[src/rtl/sclk_period_monitor_pkg.sv]
// ---------------------------------------------------------------------------
// sclk_mon_pkg
// Shared types and constants for the sclk period monitor and its
// synchronizer sub-block.
//   sclk_mon_state_t : lock FSM states (IDLE, ACQUIRE, LOCKED, LOST)
//   SYNC_STAGES      : number of metastability flops ahead of edge detection
// ---------------------------------------------------------------------------
package sclk_mon_pkg;

    localparam int SYNC_STAGES = 2;

    typedef enum logic [1:0] {
        IDLE    = 2'd0,
        ACQUIRE = 2'd1,
        LOCKED  = 2'd2,
        LOST    = 2'd3
    } sclk_mon_state_t;

endpackage

[src/rtl/sclk_period_monitor_sync_edge_detect.sv]
// ---------------------------------------------------------------------------
// sync_edge_detect
// Brings an asynchronous level into the clk domain through a STAGES-deep
// flop chain, then compares the synchronized level against one more delay
// flop so that both rising and falling transitions produce a one-cycle
// pulse. Usable for any slow asynchronous input, not only sclk.
// Ports:
//   clk      in  : sampling clock
//   reset    in  : asynchronous active-low reset, clears every flop
//   async_in in  : asynchronous input level
//   edge_det out : one-cycle pulse on either transition of the synced level
//                  ("edge" itself is a reserved word)
//   level    out : synchronized level
// ---------------------------------------------------------------------------
module sync_edge_detect
    import sclk_mon_pkg::*;
#(
    parameter int STAGES = SYNC_STAGES
) (
    input  logic clk,
    input  logic reset,
    input  logic async_in,
    output logic edge_det,
    output logic level
);

    logic [STAGES-1:0] sync_q;
    logic              dly_q;

    if (STAGES < 2) begin : g_bad_stages
        $error("sync_edge_detect: STAGES must be at least 2");
    end

    // Shift the raw input through the synchronizer; the extra delay flop
    // holds the previous synchronized level for edge comparison.
    always_ff @(posedge clk or negedge reset) begin
        if (!reset) begin
            sync_q <= '0;
            dly_q  <= 1'b0;
        end else begin
            sync_q <= {sync_q[STAGES-2:0], async_in};
            dly_q  <= sync_q[STAGES-1];
        end
    end

    assign level    = sync_q[STAGES-1];
    assign edge_det = sync_q[STAGES-1] ^ dly_q;

endmodule

[src/rtl/sclk_period_monitor.sv]
// ---------------------------------------------------------------------------
// sclk_period_monitor
// Measures the spacing of sclk edges (both polarities) in clk cycles and
// runs a lock FSM against an expected half-period +/- tolerance.
// Optional statistics outputs are built when SCLK_MON_STATS_EN is defined.
// Ports:
//   clk          in  : fast system clock
//   reset        in  : asynchronous active-low reset
//   sclk_in      in  : divided clock under test, asynchronous to clk
//   half_period  out : last measured edge-to-edge interval (saturating)
//   period_valid out : one-cycle pulse when half_period updates
//   locked       out : FSM is in LOCKED
//   lost         out : FSM is in LOST
//   timeout      out : one-cycle pulse when an interval overruns
//                      EXPECTED_HALF+TOLERANCE cycles without an edge
//   min_period   out : (SCLK_MON_STATS_EN) smallest judged capture
//   max_period   out : (SCLK_MON_STATS_EN) largest judged capture
//   err_count    out : (SCLK_MON_STATS_EN) bad edges + timeouts, saturating
// ---------------------------------------------------------------------------
module sclk_period_monitor
    import sclk_mon_pkg::*;
#(
    parameter int CNT_W         = 32,
    parameter int EXPECTED_HALF = 5000000,
    parameter int TOLERANCE     = 4,
    parameter int LOCK_COUNT    = 4
) (
    input  logic             clk,
    input  logic             reset,
    input  logic             sclk_in,
    output logic [CNT_W-1:0] half_period,
    output logic             period_valid,
    output logic             locked,
    output logic             lost,
    output logic             timeout
`ifdef SCLK_MON_STATS_EN
    ,
    output logic [CNT_W-1:0] min_period,
    output logic [CNT_W-1:0] max_period,
    output logic [15:0]      err_count
`endif
);

    localparam logic [CNT_W:0]   EXP_W      = (CNT_W+1)'(EXPECTED_HALF);
    localparam logic [CNT_W:0]   TOL_W      = (CNT_W+1)'(TOLERANCE);
    localparam logic [CNT_W-1:0] TIMEOUT_AT = CNT_W'(EXPECTED_HALF + TOLERANCE);
    localparam logic [3:0]       LOCK_N     = 4'(LOCK_COUNT);

    if (longint'(EXPECTED_HALF) + longint'(TOLERANCE) > (longint'(1) << CNT_W) - 1)
    begin : g_bad_threshold
        $error("sclk_period_monitor: EXPECTED_HALF+TOLERANCE does not fit in CNT_W bits");
    end

    if (LOCK_COUNT < 1 || LOCK_COUNT > 15) begin : g_bad_lock_count
        $error("sclk_period_monitor: LOCK_COUNT must be in 1..15");
    end

    logic             edge_det;
    logic             sclk_level_unused;
    logic [CNT_W-1:0] cnt_q;
    logic [CNT_W:0]   cnt_inc;
    logic [CNT_W-1:0] cnt_sat;
    logic [CNT_W:0]   cap_w;
    logic [CNT_W:0]   diff_w;
    logic             good;
    logic             timeout_hit;
    logic             timeout_done_q;
    sclk_mon_state_t  state_q, state_d;
    logic [3:0]       good_q, good_d;

    sync_edge_detect #(
        .STAGES (SYNC_STAGES)
    ) u_sync (
        .clk      (clk),
        .reset    (reset),
        .async_in (sclk_in),
        .edge_det (edge_det),
        .level    (sclk_level_unused)
    );

    // Capture value is cnt+1, clamped so a stalled sclk reports all-ones
    // rather than wrapping. The tolerance test runs one bit wider so the
    // absolute difference never underflows.
    always_comb begin
        cnt_inc = {1'b0, cnt_q} + {{CNT_W{1'b0}}, 1'b1};
        cnt_sat = cnt_inc[CNT_W] ? {CNT_W{1'b1}} : cnt_inc[CNT_W-1:0];
        cap_w   = {1'b0, cnt_sat};
        diff_w  = (cap_w >= EXP_W) ? (cap_w - EXP_W) : (EXP_W - cap_w);
        good    = (diff_w <= TOL_W);
    end

    // The done flag keeps the timeout to a single pulse per interval even
    // when the threshold equals the saturation value and cnt parks there.
    assign timeout_hit = !edge_det && !timeout_done_q && (cnt_q == TIMEOUT_AT);

    // Interval counter, capture register and the two single-cycle strobes.
    always_ff @(posedge clk or negedge reset) begin
        if (!reset) begin
            cnt_q          <= '0;
            half_period    <= '0;
            period_valid   <= 1'b0;
            timeout        <= 1'b0;
            timeout_done_q <= 1'b0;
        end else begin
            timeout <= timeout_hit;
            if (edge_det) begin
                cnt_q          <= '0;
                half_period    <= cnt_sat;
                period_valid   <= 1'b1;
                timeout_done_q <= 1'b0;
            end else begin
                cnt_q        <= cnt_sat;
                period_valid <= 1'b0;
                if (timeout_hit) begin
                    timeout_done_q <= 1'b1;
                end
            end
        end
    end

    // Lock FSM state register and consecutive-good counter.
    always_ff @(posedge clk or negedge reset) begin
        if (!reset) begin
            state_q <= IDLE;
            good_q  <= '0;
        end else begin
            state_q <= state_d;
            good_q  <= good_d;
        end
    end

    // Intervals seen in IDLE and LOST started at an unknown time, so those
    // edges only move the FSM back into ACQUIRE and are not judged.
    always_comb begin
        state_d = state_q;
        good_d  = good_q;
        case (state_q)
            IDLE: begin
                if (edge_det) begin
                    state_d = ACQUIRE;
                end
            end
            ACQUIRE: begin
                if (edge_det && good) begin
                    if (good_q + 4'd1 == LOCK_N) begin
                        state_d = LOCKED;
                        good_d  = '0;
                    end else begin
                        good_d = good_q + 4'd1;
                    end
                end else if (edge_det || timeout_hit) begin
                    good_d = '0;
                end
            end
            LOCKED: begin
                if ((edge_det && !good) || timeout_hit) begin
                    state_d = LOST;
                end
            end
            LOST: begin
                if (edge_det) begin
                    state_d = ACQUIRE;
                    good_d  = '0;
                end
            end
            default: begin
                state_d = IDLE;
                good_d  = '0;
            end
        endcase
    end

    assign locked = (state_q == LOCKED);
    assign lost   = (state_q == LOST);

`ifdef SCLK_MON_STATS_EN
    logic judged;
    logic bad_event;

    assign judged    = (state_q == ACQUIRE) || (state_q == LOCKED);
    assign bad_event = judged && ((edge_det && !good) || timeout_hit);

    // Running min/max over judged captures and a saturating error tally.
    always_ff @(posedge clk or negedge reset) begin
        if (!reset) begin
            min_period <= {CNT_W{1'b1}};
            max_period <= '0;
            err_count  <= '0;
        end else begin
            if (edge_det && judged) begin
                if (cnt_sat < min_period) begin
                    min_period <= cnt_sat;
                end
                if (cnt_sat > max_period) begin
                    max_period <= cnt_sat;
                end
            end
            if (bad_event && (err_count != 16'hFFFF)) begin
                err_count <= err_count + 16'd1;
            end
        end
    end
`endif

endmodule

[config.mk]
export PLATFORM = asap7
export DESIGN_NAME = sclk_period_monitor
export DESIGN_NICKNAME = d
export VERILOG_FILES = /design/src/rtl/sclk_period_monitor_pkg.sv /design/src/rtl/sclk_period_monitor_sync_edge_detect.sv /design/src/rtl/sclk_period_monitor.sv
export SDC_FILE = /design/constraint.sdc
export NUM_CORES = 1
export LEC_CHECK = 0
export ABC_AREA = 1
export BUFFER_PORTS_ARGS = -buffer_cell BUFx2_ASAP7_75t_R
export CAP_MARGIN = 20
export CELL_PAD_IN_SITES_DETAIL_PLACEMENT = 2
export CELL_PAD_IN_SITES_GLOBAL_PLACEMENT = 2
export CORE_MARGIN = 1
export CORE_UTILIZATION = 41
export CORNER = BC
export CTS_CLUSTER_SIZE = 24
export DETAILED_ROUTE_END_ITERATION = 10
export PLACE_DENSITY = 0.81
export SETUP_SLACK_MARGIN = 40.0
export SLEW_MARGIN = 20
export SYNTH_ARGS = -nofsm -noshare
export SYNTH_HDL_FRONTEND = slang
export SYNTH_HIERARCHICAL = 1
export SYNTH_MINIMUM_KEEP_SIZE = 0
export SYNTH_SLANG_ARGS = --single-unit
export TNS_END_PERCENT = 1
[constraint.sdc]
# times in ps, capacitances in fF
create_clock -name clk -period 595 [get_ports clk]
set_input_delay 119 -clock clk [delete_from_list [all_inputs] [get_ports clk]]
set_output_delay 119 -clock clk [all_outputs]
set_load 3 [all_outputs]
[asap7_excerpts/config.mk]
# Some lines of asap7/config.mk
# The design's config.mk overrides what is set with ?=.
export DONT_USE_CELLS          = *x1p*_ASAP7* *xp*_ASAP7*
export DONT_USE_CELLS          += SDF* ICG*
export MIN_ROUTING_LAYER       ?= M2
export MIN_CLK_ROUTING_LAYER   ?= M4
export MAX_ROUTING_LAYER       ?= M7
[asap7_excerpts/tech.lef]
# Some lines of asap7/lef/asap7_tech_1x_201209.lef
LAYER M2
  TYPE ROUTING ;
  DIRECTION HORIZONTAL ;
  WIDTH 0.018 ;
  PITCH 0.045 0.036 ;
END M2
LAYER M3
  TYPE ROUTING ;
  DIRECTION VERTICAL ;
  PITCH 0.036 ;
  WIDTH 0.018 ;
END M3
LAYER M4
  TYPE ROUTING ;
  DIRECTION HORIZONTAL ;
  PITCH 0.048 ;
  WIDTH 0.024 ;
END M4
LAYER M5
  TYPE ROUTING ;
  DIRECTION VERTICAL ;
  PITCH 0.048 ;
  WIDTH 0.024 ;
END M5
LAYER M6
  TYPE ROUTING ;
  DIRECTION HORIZONTAL ;
  PITCH 0.064 ;
  WIDTH 0.032 ;
END M6
LAYER M7
  TYPE ROUTING ;
  DIRECTION VERTICAL ;
  PITCH 0.064 ;
  WIDTH 0.032 ;
  TYPE ROUTING ;
  DIRECTION VERTICAL ;
END M7
# Some lines of asap7/lef/asap7sc7p5t_28_R_1x_220121a.lef
SITE asap7sc7p5t
  CLASS CORE ;
  SIZE 0.054 BY 0.270 ;
END asap7sc7p5t
[asap7_excerpts/setRC.tcl]
# Some lines of asap7/setRC.tcl
# Resistance in kohm and capacitance in fF, per um of wire. Final timing uses extracted values instead.
set_layer_rc -layer M2 -resistance 4.62311E-02 -capacitance 1.84542E-01
set_layer_rc -layer M3 -resistance 3.63251E-02 -capacitance 1.53955E-01
set_layer_rc -layer M4 -resistance 2.03083E-02 -capacitance 1.89434E-01
set_layer_rc -layer M5 -resistance 1.93005E-02 -capacitance 1.71593E-01
set_layer_rc -layer M6 -resistance 1.18619E-02 -capacitance 1.76146E-01
set_layer_rc -layer M7 -resistance 1.25311E-02 -capacitance 1.47030E-01
set_wire_rc -signal -resistance 3.23151E-02 -capacitance 1.73323E-01
set_wire_rc -clock -resistance 5.13971E-02 -capacitance 1.44549E-01
[asap7_excerpts/cells.lib]
/* An excerpt, not the whole library; the values are those that the flow read. It holds, for a
   selection of cell families, the type with the most instances after synthesis of run 1. It also
   covers part of the worst setup path after layout of run 1. Some of that path's arcs have their
   delay table, with only the index points near the path's slews and loads. Where several tables fit
   an arc's edges, the slowest sets its delay; tables that set no delay on this path are left out.
   Further tables are examples, with their first few index points only. All files have the units and
   conditions of the first. Other cells, attributes and tables are omitted. */
/* asap7/lib/NLDM/asap7sc7p5t_AO_RVT_FF_nldm_211120.lib.gz */
library (asap7sc7p5t_AO_RVT_FF_nldm_211120) {
  delay_model : table_lookup;
  capacitive_load_unit (1,ff);
  leakage_power_unit : "1pW";
  time_unit : "1ps";
  voltage_unit : "1V";
  nom_temperature : 0;
  nom_voltage : 0.77;
  operating_conditions (PVT_0P77V_0C) {
    process : 1;
    temperature : 0;
    voltage : 0.77;
  }
  lu_table_template (delay_template_7x7_x1) {
    variable_1 : input_net_transition;
    variable_2 : total_output_net_capacitance;
  }
  cell (AOI21x1_ASAP7_75t_R) {
    area : 0.11664;
    leakage_power () {
      value : 80.7926;
    }
    pin (Y) {
      direction : output;
      function : "(!A1 * !B) + (!A2 * !B)";
      max_capacitance : 23.04;
      timing () {
        related_pin : "B";
        timing_sense : negative_unate;
        timing_type : combinational;
        when : "(A1 * !A2)";
        cell_fall (delay_template_7x7_x1) {
          index_1 ("20, 40, 80");
          index_2 ("2.88, 5.76");
          values ( \
            "13.6661, 19.081", \
            "17.6704, 24.6527", \
            "22.5878, 32.0359" \
          );
        }
      }
    }
    pin (A1) {
      direction : input;
      capacitance : 1.23979;
      rise_capacitance : 1.22328;
      fall_capacitance : 1.23979;
    }
    pin (A2) {
      direction : input;
      capacitance : 1.08977;
      rise_capacitance : 1.08884;
      fall_capacitance : 1.08977;
    }
    pin (B) {
      direction : input;
      capacitance : 1.24162;
      rise_capacitance : 1.24162;
      fall_capacitance : 1.23913;
    }
  }
}
/* asap7/lib/NLDM/asap7sc7p5t_INVBUF_RVT_FF_nldm_220122.lib.gz */
library (asap7sc7p5t_INVBUF_RVT_FF_nldm_211120) {
  lu_table_template (delay_template_7x7_x1) {
    variable_1 : input_net_transition;
    variable_2 : total_output_net_capacitance;
  }
  cell (BUFx3_ASAP7_75t_R) {
    area : 0.08748;
    pin (Y) {
      direction : output;
      function : "A";
      max_capacitance : 92.16;
      timing () {
        related_pin : "A";
        timing_sense : positive_unate;
        timing_type : combinational;
        cell_fall (delay_template_7x7_x1) {
          index_1 ("10, 20, 40");
          index_2 ("11.52, 23.04, 46.08");
          values ( \
            "22.91, 31.9999, 49.9048", \
            "26.0084, 35.091, 52.977", \
            "30.9357, 40.0614, 57.9568" \
          );
        }
      }
    }
    pin (A) {
      direction : input;
      capacitance : 0.693513;
      rise_capacitance : 0.693366;
      fall_capacitance : 0.693513;
    }
  }
  cell (INVx1_ASAP7_75t_R) {
    area : 0.04374;
    leakage_power () {
      value : 32.6162;
    }
    pin (Y) {
      direction : output;
      function : "!A";
      max_capacitance : 46.08;
      timing () {
        related_pin : "A";
        timing_sense : negative_unate;
        timing_type : combinational;
        cell_fall (delay_template_7x7_x1) {
          index_1 ("10, 20, 40");
          index_2 ("0.72, 1.44");
          values ( \
            "5.91043, 7.93671", \
            "7.4414, 10.1602", \
            "9.35102, 13.0167" \
          );
        }
      }
    }
    pin (A) {
      direction : input;
      capacitance : 0.683716;
      rise_capacitance : 0.683678;
      fall_capacitance : 0.683716;
    }
  }
}
/* asap7/lib/NLDM/asap7sc7p5t_OA_RVT_FF_nldm_211120.lib.gz */
library (asap7sc7p5t_OA_RVT_FF_nldm_211120) {
  lu_table_template (delay_template_7x7_x1) {
    variable_1 : input_net_transition;
    variable_2 : total_output_net_capacitance;
  }
  cell (OAI21x1_ASAP7_75t_R) {
    area : 0.11664;
    pin (Y) {
      direction : output;
      function : "(!A1 * !A2) + (!B)";
      max_capacitance : 46.08;
      timing () {
        related_pin : "B";
        timing_sense : negative_unate;
        timing_type : combinational;
        when : "(!A1 * A2)";
        cell_fall (delay_template_7x7_x1) {
          index_1 ("10, 20, 40");
          index_2 ("5.76, 11.52");
          values ( \
            "18.1639, 29.6751", \
            "21.1872, 32.652", \
            "26.8192, 38.8282" \
          );
        }
      }
    }
    pin (A1) {
      direction : input;
      capacitance : 1.23921;
      rise_capacitance : 1.23921;
      fall_capacitance : 1.22492;
    }
    pin (A2) {
      direction : input;
      capacitance : 1.07892;
      rise_capacitance : 1.07761;
      fall_capacitance : 1.07892;
    }
    pin (B) {
      direction : input;
      capacitance : 1.37889;
      rise_capacitance : 1.37827;
      fall_capacitance : 1.37889;
    }
  }
}
/* asap7/lib/NLDM/asap7sc7p5t_SIMPLE_RVT_FF_nldm_211120.lib.gz */
library (asap7sc7p5t_SIMPLE_RVT_FF_nldm_250407) {
  lu_table_template (delay_template_7x7) {
    variable_1 : input_net_transition;
    variable_2 : total_output_net_capacitance;
  }
  power_lut_template (power_template_7x7) {
    variable_1 : input_transition_time;
    variable_2 : total_output_net_capacitance;
  }
  cell (NAND2x1_ASAP7_75t_R) {
    area : 0.08748;
    cell_leakage_power : 73.0228;
    leakage_power () {
      value : 73.0228;
    }
    pin (Y) {
      direction : output;
      function : "(!A) + (!B)";
      max_capacitance : 46.08;
    }
    pin (A) {
      direction : input;
      capacitance : 1.07898;
      rise_capacitance : 1.07898;
      fall_capacitance : 1.04531;
    }
    pin (B) {
      direction : input;
      capacitance : 1.08055;
      rise_capacitance : 1.07894;
      fall_capacitance : 1.08055;
    }
  }
  cell (NAND2x2_ASAP7_75t_R) {
    area : 0.1458;
    pin (Y) {
      direction : output;
      function : "(!A) + (!B)";
      max_capacitance : 92.16;
      timing () {
        related_pin : "B";
        timing_sense : negative_unate;
        timing_type : combinational;
        cell_rise (delay_template_7x7) {
          index_1 ("5, 10, 20, 40");
          index_2 ("1.44, 2.88, 5.76, 11.52");
          values ( \
            "6.34255, 8.44249, 12.4331, 20.1678", \
            "7.92297, 10.0419, 14.0515, 21.8378", \
            "10.1703, 12.9648, 17.418, 25.23", \
            "13.4707, 17.103, 22.9483, 32.1045" \
          );
        }
      }
    }
    pin (A) {
      direction : input;
      capacitance : 2.09909;
      rise_capacitance : 2.09909;
      fall_capacitance : 2.03619;
    }
    pin (B) {
      direction : input;
      capacitance : 2.22176;
      rise_capacitance : 2.21795;
      fall_capacitance : 2.22176;
    }
  }
  cell (NOR2x1_ASAP7_75t_R) {
    area : 0.08748;
    cell_leakage_power : 45.8729;
    leakage_power () {
      value : 45.8729;
    }
    pin (Y) {
      direction : output;
      function : "(!A * !B)";
      max_capacitance : 46.08;
      internal_power () {
        related_pin : "B";
        rise_power (power_template_7x7) {
          index_1 ("5, 10");
          index_2 ("0.72, 1.44");
          values ( \
            "0.582777, 0.596245", \
            "0.567803, 0.578972" \
          );
        }
      }
    }
    pin (A) {
      direction : input;
      capacitance : 1.08944;
      rise_capacitance : 1.05275;
      fall_capacitance : 1.08944;
    }
    pin (B) {
      direction : input;
      capacitance : 1.10419;
      rise_capacitance : 1.10419;
      fall_capacitance : 1.10223;
    }
  }
  cell (NOR2x2_ASAP7_75t_R) {
    area : 0.1458;
    pin (Y) {
      direction : output;
      function : "(!A * !B)";
      max_capacitance : 92.16;
      timing () {
        related_pin : "B";
        timing_sense : negative_unate;
        timing_type : combinational;
        cell_fall (delay_template_7x7) {
          index_1 ("20, 40, 80, 160");
          index_2 ("1.44, 2.88, 5.76");
          values ( \
            "8.93499, 11.553, 15.7468", \
            "11.2469, 14.6501, 20.1329", \
            "14.3224, 18.793, 26.023", \
            "18.4472, 24.3319, 33.7411" \
          );
        }
      }
    }
    pin (A) {
      direction : input;
      capacitance : 2.10831;
      rise_capacitance : 2.03878;
      fall_capacitance : 2.10831;
    }
    pin (B) {
      direction : input;
      capacitance : 2.22658;
      rise_capacitance : 2.22658;
      fall_capacitance : 2.22236;
    }
  }
}
/* asap7/lib/NLDM/asap7sc7p5t_SEQ_RVT_FF_nldm_220123.lib */
library (asap7sc7p5t_SEQ_RVT_FF_nldm_220123) {
  lu_table_template (delay_template_7x7) {
    variable_1 : input_net_transition;
    variable_2 : total_output_net_capacitance;
  }
  power_lut_template (passive_power_template_7x1) {
    variable_1 : input_transition_time;
  }
  cell (DFFASRHQNx1_ASAP7_75t_R) {
    area : 0.37908;
    leakage_power () {
      value : 190.671;
    }
    pin (QN) {
      direction : output;
      function : "IQN";
      max_capacitance : 46.08;
      timing () {
        related_pin : "CLK";
        timing_sense : non_unate;
        timing_type : rising_edge;
        cell_rise (delay_template_7x7) {
          index_1 ("20, 40");
          index_2 ("5.76, 11.52, 23.04");
          values ( \
            "60.2201, 76.7139, 107.432", \
            "64.1477, 80.6348, 111.372" \
          );
        }
      }
    }
    pin (CLK) {
      direction : input;
      capacitance : 0.503152;
      rise_capacitance : 0.503152;
      fall_capacitance : 0.502958;
      internal_power () {
        when : "(!D * !RESETN * !SETN * !QN)";
        rise_power (passive_power_template_7x1) {
          index_1 ("5, 10, 20");
          values ( \
            "0.3345, 0.32966, 0.324972" \
          );
        }
      }
    }
    pin (D) {
      direction : input;
      capacitance : 0.623429;
      rise_capacitance : 0.623429;
      fall_capacitance : 0.620511;
    }
    pin (RESETN) {
      direction : input;
      capacitance : 0.802909;
      rise_capacitance : 0.802909;
      fall_capacitance : 0.800303;
    }
    pin (SETN) {
      direction : input;
      capacitance : 1.16446;
      rise_capacitance : 1.16211;
      fall_capacitance : 1.16446;
    }
    ff (IQN,IQNN) {
      clear : "!SETN";
      clocked_on : "CLK";
      next_state : "!D";
      preset : "!RESETN";
    }
  }
}
* Word-level counts from Yosys, hierarchy flattened *
Cells that the tools add are included.

cells by class
  reductions and logical operators = 15
  equal/unequal tests = 11
  bitwise gates (word level) = 1
  order comparisons = 2
  multiplexer cells = 16
  add/sub/neg operators = 4

operators with widths
  cell                    number
  $mux 32                 2
  $add 32x1->33 const B   1
  $le 33x3->1 const B     1
  $mux 33                 1
  $sub 23x32->33 const A  1
  $sub 32x23->33 const B  1
  $eq 32x23->1 const B    1
  $ge 32x23->1 const B    1
  $mux 4                  4
  $mux 2                  4
  $pmux 4 s2              1
  $ne 2x1->1 const B      3
  $pmux 2 s3              1
  $add 4x1->4 const B     1
  $eq 2x2->1 const B      2
  $eq 4x3->1 const B      1
  $logic_and 1x1->1       4
  $ne 2x2->1 const B      2
  $reduce_and 4->1        1
  $reduce_bool 2->1       2
  $logic_not 1->1         3
  $mux 1                  3
  $ne 3x3->1 const B      1
  $reduce_and 3->1        1
  other kinds (5)         6

storage, ports and cells
  register bits = 76
  word-level logic and storage cells = 58
  output and inout port bits = 36
  bits of input ports = 3

* Depth between registers and ports, before layout *
Gate-level depths: netlist of run 1.

  depth in word-level cells = 10
  mapped depth = 26
  depth with buffers taken out = 23

* Hierarchy *
Netlist of run 1, hierarchy kept.

modules (own cells, without submodules)
  module               area an instance (um2)  instances  cells an instance  sequential area each (um2)
  sclk_period_monitor  110.414                 1          961                27.673
  sync_edge_detect     1.443                   1          7                  1.137

* Worst setup path before layout of run 1 *
OpenSTA, ideal clock, no wires.

  kind = register -> register
  from = register cnt_q[3]
  to = register state_q[0]
  clock period less this slack = 455.9 ps
  buffers on the path = 2
  cell stages (with the launch flop) = 25
  data arrival time = 440.9 ps
  setup time = 15.0 ps
  setup slack = 139.1 ps
  required time = 580.0 ps
  cell sequence = DFFASRHQNx1 NOR2x2 NAND2x2 NOR2x2 NAND2x2 NOR2x2 BUFx12f AOI21x1 NAND2x2 INVx3 NAND2x1 NOR2x1 OAI21x1 NAND2x2 BUFx3 NOR2x1 OAI21x1 NAND2x1 NAND2x1 NOR2x1 NAND2x1 NOR3x2 NAND2x2 NOR2x2 NOR2x2

between the ends
  word-level cells in the longest chain between the ends = 10
  elaborated cells on any way between the ends = 16
  those cells by class = add/sub: 3; order compare: 2; eq/ne: 3; mux: 2; reduce/logical: 6

RTL lines
  element                                       RTL line                    source
  from (decl)                                   sclk_period_monitor.sv:60   logic [CNT_W-1:0] cnt_q;
  from (signal assigned)                        sclk_period_monitor.sv:112  cnt_q <= cnt_sat;
  $add 32x1->33                                 sclk_period_monitor.sv:85   cnt_inc = {1'b0, cnt_q} + {{CNT_W{1'b0}}, 1'b1};
  $mux 32                                       sclk_period_monitor.sv:86   cnt_sat = cnt_inc[CNT_W] ? {CNT_W{1'b1}} : cnt_inc[CNT_W-1:0];
  $sub 23x32->33, or another cell as far along  sclk_period_monitor.sv:88   diff_w = (cap_w >= EXP_W) ? (cap_w - EXP_W) : (EXP_W - cap_w);
  $mux 33                                       sclk_period_monitor.sv:88
  $le 33x3->1                                   sclk_period_monitor.sv:89   good = (diff_w <= TOL_W);
  $logic_not 1->1                               sclk_period_monitor.sv:156  if ((edge_det && !good) || timeout_hit) begin
  $logic_and 1x1->1                             sclk_period_monitor.sv:156
  $logic_or 1x1->1                              sclk_period_monitor.sv:156
  $ne 2x1->1 (no line)                          n/a
  $reduce_and 4->1 (no line) (*)                n/a
  to (signal assigned)                          sclk_period_monitor.sv:127  state_q <= state_d;
  to (decl)                                     sclk_period_monitor.sv:68   sclk_mon_state_t state_q, state_d;

Mark *: on every way between the ends. The rest lies on a longest branch, timed or not.
A chain may end at the register's enable or synchronous reset.

* Final worst setup path of run 1 *
Same ends and word-level chain as after synthesis.

* The excerpt's cells in the synthesized netlist of run 1 *
cells by type
  cell type         number  area of all instances (um2)
  NOR2x1            207     18.108
  INVx1             155     6.780
  NAND2x1           153     13.384
  DFFASRHQNx1       76      28.810
  AOI21x1           76      8.865
  OAI21x1           70      8.165
  NOR2x2            17      2.479
  NAND2x2           9       1.312
  BUFx3             4       0.350
  other types (25)  201     23.605
  all cells         968     111.858

* Slew, load and delay along the final worst setup path of run 1 *
Extracted parasitics: loads include the wires, and delays are computed at the effective capacitance, not at the whole load.

start of the path
  kind = register -> register
  clock arrival at the launching flip-flop = 49.9 ps

arcs
  cell type    arc        edges         wire delay to the input (ps)  input transition (ps)  output load (fF)  cell delay (ps)  arrival at the output (ps)
  DFFASRHQNx1  CLK to QN  rise to rise  0.0                           20.5                   6.88              63.1             113.0
  NOR2x2       A to Y     rise to fall  0.8                           51.6                   3.83              20.0             133.8
  NAND2x2      B to Y     fall to rise  0.3                           22.9                   9.61              22.9             157.0
  NOR2x2       A to Y     rise to fall  1.4                           37.9                   10.01             26.4             184.7
  NAND2x2      A to Y     fall to rise  1.9                           37.4                   11.59             32.3             219.0
  NOR2x2       B to Y     rise to fall  0.7                           44.6                   4.24              17.7             237.3
  BUFx6f       A to Y     fall to fall  0.2                           21.8                   10.70             18.9             256.4
  INVx5        A to Y     fall to rise  4.0                           19.1                   15.07             14.7             275.2
  OAI21x1      B to Y     rise to fall  2.1                           24.8                   9.60              28.8             306.1
  NAND2x1      B to Y     fall to rise  1.1                           51.6                   4.44              30.0             337.2
  NOR2x1       B to Y     rise to fall  0.9                           39.9                   2.44              18.2             356.3
  NAND2x1      A to Y     fall to rise  0.3                           22.0                   2.24              17.5             374.1
  AOI21x1      B to Y     rise to fall  0.2                           20.9                   3.11              14.2             388.4
  BUFx3        A to Y     fall to fall  0.2                           20.1                   17.73             29.7             418.3
  OAI21x1      A2 to Y    fall to rise  0.5                           35.2                   2.39              18.1             436.9
  INVx1        A to Y     rise to fall  0.2                           30.0                   1.29              10.9             448.0
  OAI21x1      A1 to Y    fall to rise  0.1                           13.4                   3.06              16.1             464.2
  NAND2x1      B to Y     rise to fall  0.6                           24.9                   3.15              15.0             479.8
  NAND2x1      A to Y     fall to rise  0.8                           21.2                   1.22              14.2             494.8
  NOR2x1       B to Y     rise to fall  0.1                           15.2                   2.35              12.6             507.5
  NAND2x2      B to Y     fall to rise  0.2                           18.8                   2.77              12.3             520.1
  NOR3x2       B to Y     rise to fall  0.2                           15.0                   3.79              14.4             534.7
  NAND2x2      B to Y     fall to rise  0.2                           20.1                   3.65              14.0             548.8
  NOR2x2       B to Y     rise to fall  0.4                           36.6                   2.17              12.4             561.7
  NOR2x2       A to Y     fall to rise  0.2                           14.5                   0.73              7.7              569.5

end of the path
  data arrival time = 569.5 ps
  required time = 632.1 ps
  setup slack = 62.6 ps

==> results by stage, run 1 <==
Synthesis:
- Each instance of the synthesized netlist takes up on average 0.116 um^2.
- The fraction of registers with async set or reset after synthesis is 100%.
- The synthesized netlist contains 34 unique library cells.
- Sequential elements use 25.8% of the synthesized area.
- For this run, the number of Yosys warnings is 33.
- The fraction of post-synthesis cell area in the top cell type by area is 25.8%.
- The biggest area contributor in the post-synthesis netlist is DFFASRHQNx1_ASAP7_75t_R.
- In the synthesized netlist the dominant register cell turns out to be DFFASRHQNx1_ASAP7_75t_R.
- Counting flops and latches in the post-synthesis netlist gives 76.
- Counting every instance in the synthesized netlist gives ~970.
- The total standard cell area after synthesis is 112 um^2.
- In the post-synthesis netlist, the biggest area contributors are DFFASRHQNx1_ASAP7_75t_R, NOR2x1_ASAP7_75t_R, NAND2x1_ASAP7_75t_R.

Worst setup path:
- The kind of critical path is reg2reg.
- The worst-path cell with the longest stage delay is DFFASRHQNx1_ASAP7_75t_R.
- Of all nets on the critical path, the largest fanout is 13.
- The critical path goes through NOR2x2 > NAND2x2 > NOR2x2 > NAND2x2 > NOR2x2 > BUFx6f > INVx5 > OAI21x1 > NAND2x1 > NOR2x1 > NAND2x1 > AOI21x1 > BUFx3 > OAI21x1 > INVx1 > OAI21x1 > NAND2x1 > NAND2x1 > NOR2x1 > NAND2x2 > NOR3x2 > NAND2x2 > NOR2x2 > NOR2x2.
- Data on the critical path arrives at its endpoint at 570 ps.
- For this run, the slowest stage of the critical path takes 63 ps.
- The sort of element at the end of the critical path is a register.
- The most common cell type on the critical path is NOR2x2_ASAP7_75t_R.
- The nature of the critical path startpoint is a register.
- The data required time of the worst path is 632 ps.

Global route:
- Entering global routing, the biggest net connects 55 pins.
- The total global routing overflow is 0.
- The number of global-route vias before repair is 7897.
- Global routing used 11.0% of the available tracks across all layers.
- The first-pass GRT wire length is 4.66 mm.

Power and ir drop:
- Across the VDD grid, the largest voltage drop is around 1.1 mV.
- After layout, the design draws a total of approximately 0.30 mW.
- The leakage power is 68.4 nW.
- The ratio of total power to cell area is 2460 nW/um^2.

Detailed routing:
- The average wire per cell in the routed design is approximately 2.6 um.
- The wire length reported by the detailed router is 3.09 mm.
- The count of nets left with antenna violations once routing finished came out at 0.
- Before antenna repair, the detailed router went through 4 iterations.
- The mean number of vias per cell is 6.95.
- The number of DRC markers in iteration 0 is 86.
- The routed layout has 8404 vias.
- In the routed design, unresolved DRC markers number 0.

STA:
- In the final timing run, aggregate negative setup slack is 0 ps.
- The actual transition at the worst max-transition pin is 196 ps.
- The worst setup slack after layout is 62.6 ps.
- The worst pin sits at a relative slew slack of 38.8%.
- The max-slew violation count is 0.
- Static timing analysis puts the maximum clock frequency at 1880 MHz.
- The worst hold slack is a little over 30 ps.
- Subtracting the final worst setup slack from the clock period gives 532 ps.
- Setup violations remaining at the end of the flow were counted as 0.
- The number of hold-slack violations in the final timing report is 0.
- Setup repair after global routing left no endpoint under its margin.
- Clock skew on the completed layout was measured at 5.88 ps.
- Of the available clock period, the critical path in the final layout requires 89.5%.

Cells and area:
- The final net count is about 1.1k.
- The post-route netlist has 14.1% of its cells at a drive strength greater than 1.
- Compared with the post-synthesis result, the final layout area differs by 9.61%.
- After routing the design area is 123 um^2.
- The post-layout instance count excluding filler cells is 1209.
- The final antenna diode count is 0.
- Leaving out fill and tap cells, the most frequent cell in the layout is NOR2x1_ASAP7_75t_R.
- The library cells used most frequently in the layout, excluding fill and tap cells, are NOR2x1_ASAP7_75t_R, INVx1_ASAP7_75t_R, NAND2x1_ASAP7_75t_R.
- The end-of-flow core utilization is 46.0%.

Placement:
- The number of cells after detailed placement is 1185.
- The final weighted congestion in routability-driven placement is 0.607.
- The cell area reported after detailed placement is 120 um^2.
- The HPWL after detailed placement is 2.53 mm.
- The post-placement worst setup slack is 40.0 ps.
- In this run the tool buffered the top-level ports with 38 buffer cells.

Run:
- The tool flagged a number of max-cap violations equal to 0.

Clock network:
- The clock net in this run drives a total of 76 sinks.
- The clock latency on the worst-skew pair is a little over 50 ps.
- TritonCTS built the clock tree.
- After clock tree synthesis, the clock-pin slew on the worst setup and hold paths is 22 ps.
- The cell at the root of the clock tree is BUFx4_ASAP7_75t_R.
- The CTS buffer count is 9.
- The H-tree generated during clock tree synthesis spans 3 levels.
- No sink is reached through more buffers than the 2 on the longest clock path.

Floorplanning:
- Row generation in the floorplan step produced 60 rows.
- The core area is 267 um^2.
- The number of I/O pins is 39.
- Once the floorplan was initialized, standard cells occupied 41.9% of the core.
- The die is 18.5 um tall.
- The floorplan step set the die width to 18.5 um.
- The die covers between 300 and 400 um^2.

Status:
- The run finished with clean final reports.

Hold path:
- The path class of the tightest hold or removal check is reg2reg.
cells by family after synthesis:
logic type             synth area share, %
other                               0.0782
buffers and inverters                 8.55
AO/OA/AOI/OAI                         19.8
flip-flops                            25.8
XOR/XNOR                              2.59
AND/OR/NAND/NOR                       43.2
power by group:
group          internal (mW)  switching, mW  total, mW
Clock                 0.0510         0.0835      0.134
Sequential             0.116        0.00369      0.120
Combinational         0.0125         0.0341     0.0466
Total                  0.180          0.121      0.301
critical path: cells and delay by family (launching register included):
family / cells / cell delay, ps
AO/OA/AOI/OAI: 4 / 77
AND/OR/NAND/NOR: 16 / 288
buffers and inverters: 4 / 74
flip-flops: 1 / 63
registers in the layout, summed over array words and instances (netlist names):
name            flops
timeout             1
period_valid        1
u_sync/dly_q        1
timeout_done_q      1
good_q              4
half_period        32
state_q             2
cnt_q              32
u_sync/sync_q       2
routing by layer:
| layer | track usage, % | vias to the layer above | wire length, um |
|---|---|---|---|
| M5 | 1.75 | 0 | 45 |
| M2 | 27.9 | 4834 | 1310 |
| M6 | 0 | 0 | 0 |
| M7 | 0 | - | 0 |
| M1 | - | 3186 | - |
| M3 | 22.5 | 341 | 1520 |
| M4 | 1.48 | 43 | 212 |
cells in the mapped netlist (2+ instances only):
library cell and number:
NOR3x1_ASAP7_75t_R 17, DFFASRHQNx1_ASAP7_75t_R 76, AND3x1_ASAP7_75t_R 8, INVx1_ASAP7_75t_R 155, XNOR2x2_ASAP7_75t_R 3, NOR2x2_ASAP7_75t_R 17, OR2x2_ASAP7_75t_R 4, NAND2x1_ASAP7_75t_R 153
BUFx3_ASAP7_75t_R 4, BUFx6f_ASAP7_75t_R 3, AND4x1_ASAP7_75t_R 10, NOR2x1_ASAP7_75t_R 207, XOR2x2_ASAP7_75t_R 14, BUFx2_ASAP7_75t_R 15, OAI21x1_ASAP7_75t_R 70, TIEHIx1_ASAP7_75t_R 2
OA21x2_ASAP7_75t_R 7, NAND2x2_ASAP7_75t_R 9, AO21x1_ASAP7_75t_R 42, BUFx4f_ASAP7_75t_R 3, OAI22x1_ASAP7_75t_R 2, AOI21x1_ASAP7_75t_R 76, NAND3x1_ASAP7_75t_R 33, OA211x2_ASAP7_75t_R 2
AND2x2_ASAP7_75t_R 19, INVx2_ASAP7_75t_R 2, AND5x1_ASAP7_75t_R 8
repair_timing:
action / CTS / global route
setup buffers: 4 / 4
pin swaps: 1 / 1
endpoints found under the setup margin: 1 / 6
hold buffers: 0 / 0
resized for setup: 0 / 0
area by class of cell:
type | count | area (um^2)
clock buffers | 10 | 1.09
clock inverters | 6 | 0.758
fillers | 1898 | 144
inverters | 159 | 7.07
multi-input cells | 705 | 73.4
flip-flops and latches | 76 | 28.8
well taps | 120 | 3.50
tie cells | 76 | 3.32
repair buffers | 57 | 4.67
worst paths after layout:
| kind | start | to | slack (ps) | cells past startpoint |
|---|---|---|---|---|
| max | cnt_q[3] | state_q[0] | 63 | 24 |
| min | u_sync/sync_q[0] | u_sync/sync_q[1] | 31 | 1 |
| max reg2reg | cnt_q[3] | state_q[0] | 63 | 24 |
| min reg2reg | u_sync/sync_q[0] | u_sync/sync_q[1] | 31 | 1 |
| max in group asynchronous | reset | state_q[0] | 414 | 2 |
| min in group asynchronous | reset | half_period[8] | 73 | 1 |
(Power assumes the default switching activity.)
==> run 2, diff against run 1 <==
Settings changed: CORE_ASPECT_RATIO from default to 2, CORE_UTILIZATION 41 to 37, GPL_ROUTABILITY_DRIVEN from default to 0, PLACE_DENSITY 0.81 to 0.77.
Clock period 595 ps to 430 ps, I/O delays scaled along.
==> run 2 against run 1 <==
The flow now finishes with violations (setup timing). Register-to-register slack got worse by 67 ps. Non-clock buffer count increased by 164. Maximum frequency increased by 22%. Critical path depth increased by 1. First-iteration DRC count increased by 86%. Global-route usage increased by 1.4 points. Via count increased by 12%. Critical path type unchanged.
==> results by stage, run 2 (synthesized netlist as in run 1, its figures left out) <==
Cells and area:
- The post-layout instance count excluding filler cells is 1434 (+19%).
- The final design instance area without fill is 142 um^2 (+16%).
- The final net count came to 1252 (+15%).
- Leaving out fill and tap cells, the most frequent cell in the layout is NOR2x1_ASAP7_75t_R.
- The largest registers in the layout are cnt_q (32), half_period (32), good_q (4).
- From synthesis to final layout, the design area changed by 27.0%.
- Leaving out fill and tap cells, the most frequent cells in the layout are NOR2x1_ASAP7_75t_R, BUFx3_ASAP7_75t_R, INVx1_ASAP7_75t_R.
- The final antenna diode count was 0 (unchanged).
- The share of layout cells above drive strength 1 was 27.3% (+13 points).

Floorplanning:
- The area of the die is 380 um^2 (+11%).
- The cell row count was 90 (+50%).
- The die height is 26.6 um (+44%).
- The die boundary width came to 14.3 um (-23%).
- The number of I/O pins is 39 (unchanged).
- The core area is 298 um^2 (+12%).
- The starting utilization of the core area is 37.6% (-4.4 points).

STA:
- The headroom to the max-slew limit was 51.5% (+13 points).
- The share of the cycle needed by the critical path after routing was 101% (+12 points).
- Setup repair after global routing could not meet its margin everywhere.
- The largest clock skew in the final design is 4.18 ps (-1.70 ps).
- The worst setup slack after layout came to -4.69 ps (-67.3 ps).
- The actual transition at the worst max-transition pin was 155 ps (-40.6 ps).
- The number of hold-slack violations in the final timing report is 0 (unchanged).
- The number of failing setup endpoints in the final timing report is 6 (+6).
- The setup TNS after final layout was -13.1 ps (-13.1 ps).
- The minimum clock period is 435 ps (-97.7 ps).
- The maximum achievable frequency came to 2300 MHz (+22%).
- The max-slew violation count came to 0 (unchanged).

Status:
- The checks that failed: setup timing.
- The flow ran to the end, but the final reports show violations.

Clock network:
- The cell at the root of the clock tree is BUFx8_ASAP7_75t_R.
- The clock latency on the worst-skew pair is 45 ps (-7 ps).
- The clock input transition at the sequential cells of the worst setup and hold paths came to 15 ps (-7 ps).
- The CTS tree is done.
- The CTS buffer count is 9 (unchanged).
- The hold-fix buffer count after cts is 0 (unchanged).
- The maximum clock insertion buffer count is 2 (unchanged).
- The maximum level of the CTS H-tree is 3 (unchanged).
- The number of clock sinks seen by CTS came to 76 (unchanged).

Worst setup path:
- The stage delay of the slowest cell on the critical path was 43 ps (-20 ps).
- The critical-path maximum fanout is 14 (+1).
- The largest individual stage delay along the critical path comes from the cell DFFASRHQNx1_ASAP7_75t_R.
- The endpoint identified for the worst register-to-register timing path is state_q[0].
- The sort of element at the end of the critical path is a register.
- The nature of the critical path startpoint is a register.
- The reg-to-reg critical path startpoint is cnt_q[3].
- The number of cells on the worst reg-to-reg path is 25 (+4.2%).
- The data required time of the worst path is 461 ps (-171 ps).
- The setup slack on the worst flop-to-flop path is -5 ps (-67 ps).
- The kind of critical path is reg2reg.
- The data arrival time of the worst path is 466 ps (-104 ps).

Detailed routing:
- The number of DRC violations after detailed routing is 0 (unchanged).
- The total via count in the routed design is 9396 (+12%).
- The mean number of vias per cell is 6.55 (-5.7%).
- The wire length reported by the detailed router was 3.96 mm (+28%).
- The number of DRC markers in iteration 0 is 160 (+86%).
- The number of nets with antenna violations after detailed routing is 0 (unchanged).
- The average wire per cell in the routed design is 2.76 um (+8.3%).
- The length of the first detailed-routing pass in iterations is 3 (-1).

Placement:
- The number of buffers inserted by port buffering came to 38 (unchanged).
- The HPWL after detailed placement is 3.16 mm (+25%).
- The number of cells after detailed placement is 1369 (+16%).
- The cell area reported after detailed placement is 133 um^2 (+11%).

Power and ir drop:
- The worst supply voltage drop on vdd is 1.64 mV (+43%).
- The ratio of total power to cell area came to 3280 nW/um^2 (+33%).
- The leakage power is 95.2 nW (+39%).
- The sum of internal, switching and leakage power was 0.466 mW (+55%).

Global route:
- The number of global-route vias before repair was 9364 (+19%).
- The total global routing overflow is 0 (unchanged).
- The first-pass GRT wire length is 5.60 mm (+20%).
- The overall global routing resource usage is 12.4% (+1.4 points).
- The maximum number of pins on one net before global-route repair is 85 (+55%).

Hold path:
- The cell depth of the worst min-delay path is 1 (unchanged).
- The worst hold path begins at u_sync/sync_q[0].
- For hold timing, the worst endpoint is u_sync/sync_q[1].
- In this run the worst hold path is classified as reg2reg.

Run:
- The total of max-cap violations is 0 (unchanged).
## run 2: cell count changes in the layout (fill, tap and decap cells not counted), sizes merged
cell  previous run  this run
NOR2           224       225
BUF             67       231
## run 2: through the flow
| stage | setup WS, ps | util, % | hold WS [ps] |
|---|---|---|---|
| floorplan | -17.5 | - | 30.8 |
| global placement | 3.14 | 44.8 | 30.9 |
| detailed placement | -2.02 | 44.8 | 33.3 |
| CTS | 8.59 | 46.7 | 33.3 |
| global route | -15.5 | 47.7 | 33.4 |
| finish | -4.69 | 47.7 | 32.6 |
## run 2: repair_timing
item                                    CTS  global route
gates cloned                              3             0
pin swaps                                42            24
endpoints found under the setup margin    6             6
setup buffers                            26            18
gates resized for setup                  19            12
## run 2: layer usage
| metal | vias to the layer above | wire length, um | part of all wire (%) | global-route usage, % |
|---|---|---|---|---|
| M1 | 3516 | - | - | - |
| M2 | 5477 | 1160 | 29 | 19.8 |
| M3 | 331 | 2530 | 64 | 33.7 |
| M4 | 72 | 128 | 3.2 | 1.48 |
| M5 | 0 | 150 | 3.8 | 3.54 |
| M6 | 0 | 0 | 0 | 0 |
| M7 | - | 0 | 0 | 0 |
## run 2: cell type report
class / instances / area, um^2
clock buffer: 10 / 1.65
clock inverter: 6 / 0.773
fill: 2104 / 156
inverter: 159 / 7.19
multi-input combinational: 706 / 74.5
sequential: 76 / 28.8
tap: 180 / 5.25
tie: 76 / 3.32
timing repair buffer: 221 / 20.5
## run 2: where the power goes
group          internal (mW)  switching (mW)
Combinational         0.0215          0.0508
Sequential             0.162         0.00489
Clock                  0.107           0.119
## run 2: worst max-delay path by stage
stage                     cells past startpoint  startpoint  slack, ps    endpoint
final                                        25    cnt_q[3]         -5  state_q[0]
after global routing                         24    cnt_q[8]        -15  state_q[0]
after CTS                                    25    cnt_q[5]          9  state_q[0]
after detailed placement                     25    cnt_q[8]         -2  state_q[1]
after global placement                       23    cnt_q[8]          3  state_q[0]
after floorplan                              24    cnt_q[3]        -17  state_q[0]
## run 2: critical path, delay by kind of cell, from the launching register on
kind	cells	cell delay (ps)
simple gates	16	222
buf+inv	6	92
compound gates	3	45
flops	1	43
==> run 3, diff against run 2 <==
Settings changed: CTS_BUF_LIST from default to BUFx4_ASAP7_75t_R BUFx8_ASAP7_75t_R, RECOVER_POWER from default to 50.
==> run 3 against run 2 <==
The run still ends with setup timing unresolved. Register-to-register slack got worse by 4 ps. Via count rose by 1.0%. Sequential share of layout area fell by 0.13 points. Clock skew fell by 0.41 ps. Non-clock buffer count rose by 11. Clock power rose by 2%. Setup slack got worse by 4.1 ps. Largest power group unchanged. Highest routed layer unchanged.
==> results by stage, run 3 (synthesized netlist as in run 1, its figures left out) <==
Power and ir drop:
- The leakage power is 96.4 nW (+1.4%).
- The share of total power consumed by net switching was 37.6% (about the same).
- The ratio of total power to cell area was 3270 nW/um^2 (-0.30%).
- The power share of the clock group is 49.2% (+0.6 points).
- The worst supply voltage drop on vdd was 1.64 mV (+0.17%).
- The sum of internal, switching and leakage power is 0.467 mW (+0.33%).
- The switching power total is 0.175 mW (+0.41%).
- The part of the power in registers is 35.8% (about the same).
- The share of power burned in combinational logic is 15.1% (-0.4 points).
- The total internal power is 0.292 mW (+0.29%).

Global route:
- The total global routing overflow is 0 (unchanged).
- The number of global-route vias before repair came to 9460 (+1.0%).
- The M2 routing resource usage after global routing was 20.1% (+0.35 points).
- The busiest layer in global routing is M3.
- The first-pass GRT wire length is 5.71 mm (+2.0%).
- The maximum number of pins on one net before global-route repair came to 85 (unchanged).
- The overall global routing resource usage was 12.6% (+0.23 points).
- The M3 track utilization from global routing came to 34.2% (+0.53 points).
- The global routing usage on M4 was 1.42% (-0.062 points).

Worst setup path:
- The stage delay of the slowest cell on the critical path is 59 ps (+16 ps).
- The data required time of the worst path is 460 ps (about the same).
- The data arrival time of the worst path is 469 ps (+3 ps).
- The slowest stage of the critical path is the DFFASRHQNx1_ASAP7_75t_R cell.
- The critical path goes through NOR2x1 > NAND2x1 > NOR2x2 > BUFx6f > BUFx6f > AOI21x1 > NOR2x1 > AOI21x1 > NOR2x1 > INVx1 > NOR2x1 > OAI21x1 > NAND2x2 > BUFx6f > NAND2x2 > XOR2x2 > AND3x1 > NAND2x1 > NOR3x2 > NAND2x2 > BUFx3 > OAI22x1.
- The sort of element at the end of the critical path is a register.
- The critical-path maximum fanout is 8 (-6).
- The most critical setup path has its startpoint at cnt_q[5].
- In this design, the critical path's most frequently occurring cell is NOR2x1_ASAP7_75t_R.
- The critical path in this run is classified as reg2reg.
- The reg-to-reg critical path startpoint is cnt_q[5].
- The nature of the critical path startpoint is a register.

Detailed routing:
- The wire length reported by the detailed router is 4.16 mm (+5.0%).
- The post-route M2 wirelength is 1.20 mm (+3.6%).
- The average wire per cell in the routed design came to 2.88 um (+4.2%).
- The M3 wire length came to 2.60 mm (+3.0%).
- The total via count in the routed design was 9491 (+1.0%).
- The number of DRC violations after detailed routing is 0 (unchanged).
- The wire length on M4 came to 138 um (+7.8%).
- The mean number of vias per cell is 6.57 (+0.24%).
- The length of the first detailed-routing pass in iterations is 4 (+1).
- The number of nets with antenna violations after detailed routing is 0 (unchanged).
- The number of DRC markers in iteration 0 came to 149 (-6.9%).

Placement:
- The cell area reported after detailed placement is 133 um^2 (unchanged).
- The HPWL after detailed placement is 3.16 mm (unchanged).
- The post-placement worst setup slack is -2.02 ps (unchanged).
- The number of buffers inserted by port buffering is 38 (unchanged).

Clock network:
- The clock input transition at the sequential cells of the worst setup and hold paths came to 14 ps (about the same).
- The hold-fix buffer count after cts is 0 (unchanged).
- The number of clock sinks seen by CTS is 76 (unchanged).
- The CTS buffer count is 9 (unchanged).
- TritonCTS built the clock tree.
- The clock latency on the worst-skew pair was 45 ps (about the same).
- The maximum clock insertion buffer count is 2 (unchanged).
- The maximum level of the CTS H-tree was 3 (unchanged).
- The cell at the root of the clock tree is BUFx8_ASAP7_75t_R.

Floorplanning:
- The cell row count is 90 (unchanged).
- The starting utilization of the core area came to 37.6% (unchanged).
- The die boundary width is 14.3 um (unchanged).
- The die height is 26.6 um (unchanged).
- The area of the die is 380 um^2 (unchanged).
- The core area is 298 um^2 (unchanged).
- The number of I/O pins came to 39 (unchanged).

Hold path:
- The startpoint of the most critical hold path is u_sync/sync_q[0].
- The classification of the worst-slack hold path is reg2reg.

STA:
- The minimum clock period is 439 ps (+4.09 ps).
- The number of hold-slack violations in the final timing report was 0 (unchanged).
- The share of the cycle needed by the critical path after routing is 102% (+0.95 points).
- The worst setup slack after layout is -8.78 ps (-4.09 ps).
- The actual transition at the worst max-transition pin is 164 ps (+8.90 ps).
- The largest clock skew in the final design came to 3.76 ps (-0.414 ps).
- The max-slew violation count is 0 (unchanged).
- The number of failing setup endpoints in the final timing report came to 6 (unchanged).
- The headroom to the max-slew limit came to 48.7% (-2.8 points).
- The maximum achievable frequency came to 2280 MHz (-0.93%).
- Setup repair after global routing could not meet its margin everywhere.

Cells and area:
- The most common cell after layout, fill and taps aside is NOR2x1_ASAP7_75t_R.
- The final net count is 1263 (+0.88%).
- The register area is 28.8 um^2 (unchanged).
- The final antenna diode count was 0 (unchanged).
- The area of the multi-input gates is 74.8 um^2 (+0.31%).
- The end-of-flow core utilization is 48.0% (+0.30 points).
- The final design instance area without fill is 143 um^2 (+0.64%).
- In the layout the commonest cells are NOR2x1_ASAP7_75t_R, BUFx3_ASAP7_75t_R, INVx1_ASAP7_75t_R.
- From synthesis to final layout, the design area changed by 27.8%.
- The share of layout cells above drive strength 1 came to 28.3% (+1.0 points).
- The number of fillers in the final layout was 2058 (-2.2%).
- In the final layout, the registers with the most flip-flops are cnt_q (32), half_period (32), good_q (4).

Run:
- The total of max-cap violations is 0 (unchanged).

Status:
- The run finished, with violations left.
- The final reports fail on setup timing.
## run 3: final cells by class
class                           count  share of cell area, %
Tie cell                           76                   2.33
Multi-Input combinational cell    706                   52.3
Timing Repair Buffer              232                   14.8
Clock inverter                      6                  0.541
Sequential cell                    76                   20.2
Inverter                          159                   5.04
Clock buffer                       10                   1.17
Tap cell                          180                   3.67
## run 3: worst paths after layout
path                                         end  slack, ps  cells after the start
max in group asynchronous       u_sync/sync_q[0]        205                      4
min in group asynchronous              cnt_q[15]         64                      2
worst max register to register        state_q[1]         -9                     22
worst max-delay path                  state_q[1]         -9                     22
worst min register to register  u_sync/sync_q[1]         32                      1
worst min-delay path            u_sync/sync_q[1]         32                      1
## run 3: metal layers
metal / part of all wire, % / vias up
M4: 3.3 / 85
M3: 63 / 363
M6: 0 / 0
M7: 0 / -
M5: 5.3 / 0
M2: 29 / 5505
M1: - / 3538
## run 3: through the flow
step	hold slack, ps	std cells	setup TNS, ps
after global placement	30.9	1369	0
after floorplan	30.8	1042	-64.6
after detailed placement	33.3	1369	-3.52
after CTS	33.3	1427	0
final	32.1	1445	-46.2
after global routing	33.4	1445	-122
## run 3: repair_timing
| action | CTS | global route |
|---|---|---|
| gates resized for setup | 27 | 13 |
| cloned | 3 | 0 |
| setup buffers | 39 | 16 |
| pin swaps | 56 | 42 |
| endpoints found under the setup margin | 6 | 6 |
## run 3: power by group through the flow
stage	sequential, mW	combinational (mW)	clock (mW)
2_1_floorplan	0.171	0.0524	0
3_3_place_gp	0.171	0.0674	0
3_5_place_dp	0.171	0.0682	0
4_1_cts	0.167	0.0695	0.230
5_1_grt	0.167	0.0738	0.241
6_report	0.167	0.0705	0.230
## run 3: critical path, delay by kind of cell, from the launching register on
kind	cells	cell delay [ps]
simple gates	12	184
buf+inv	5	82
flops	1	59
compound gates	4	57
xor+xnor	1	30
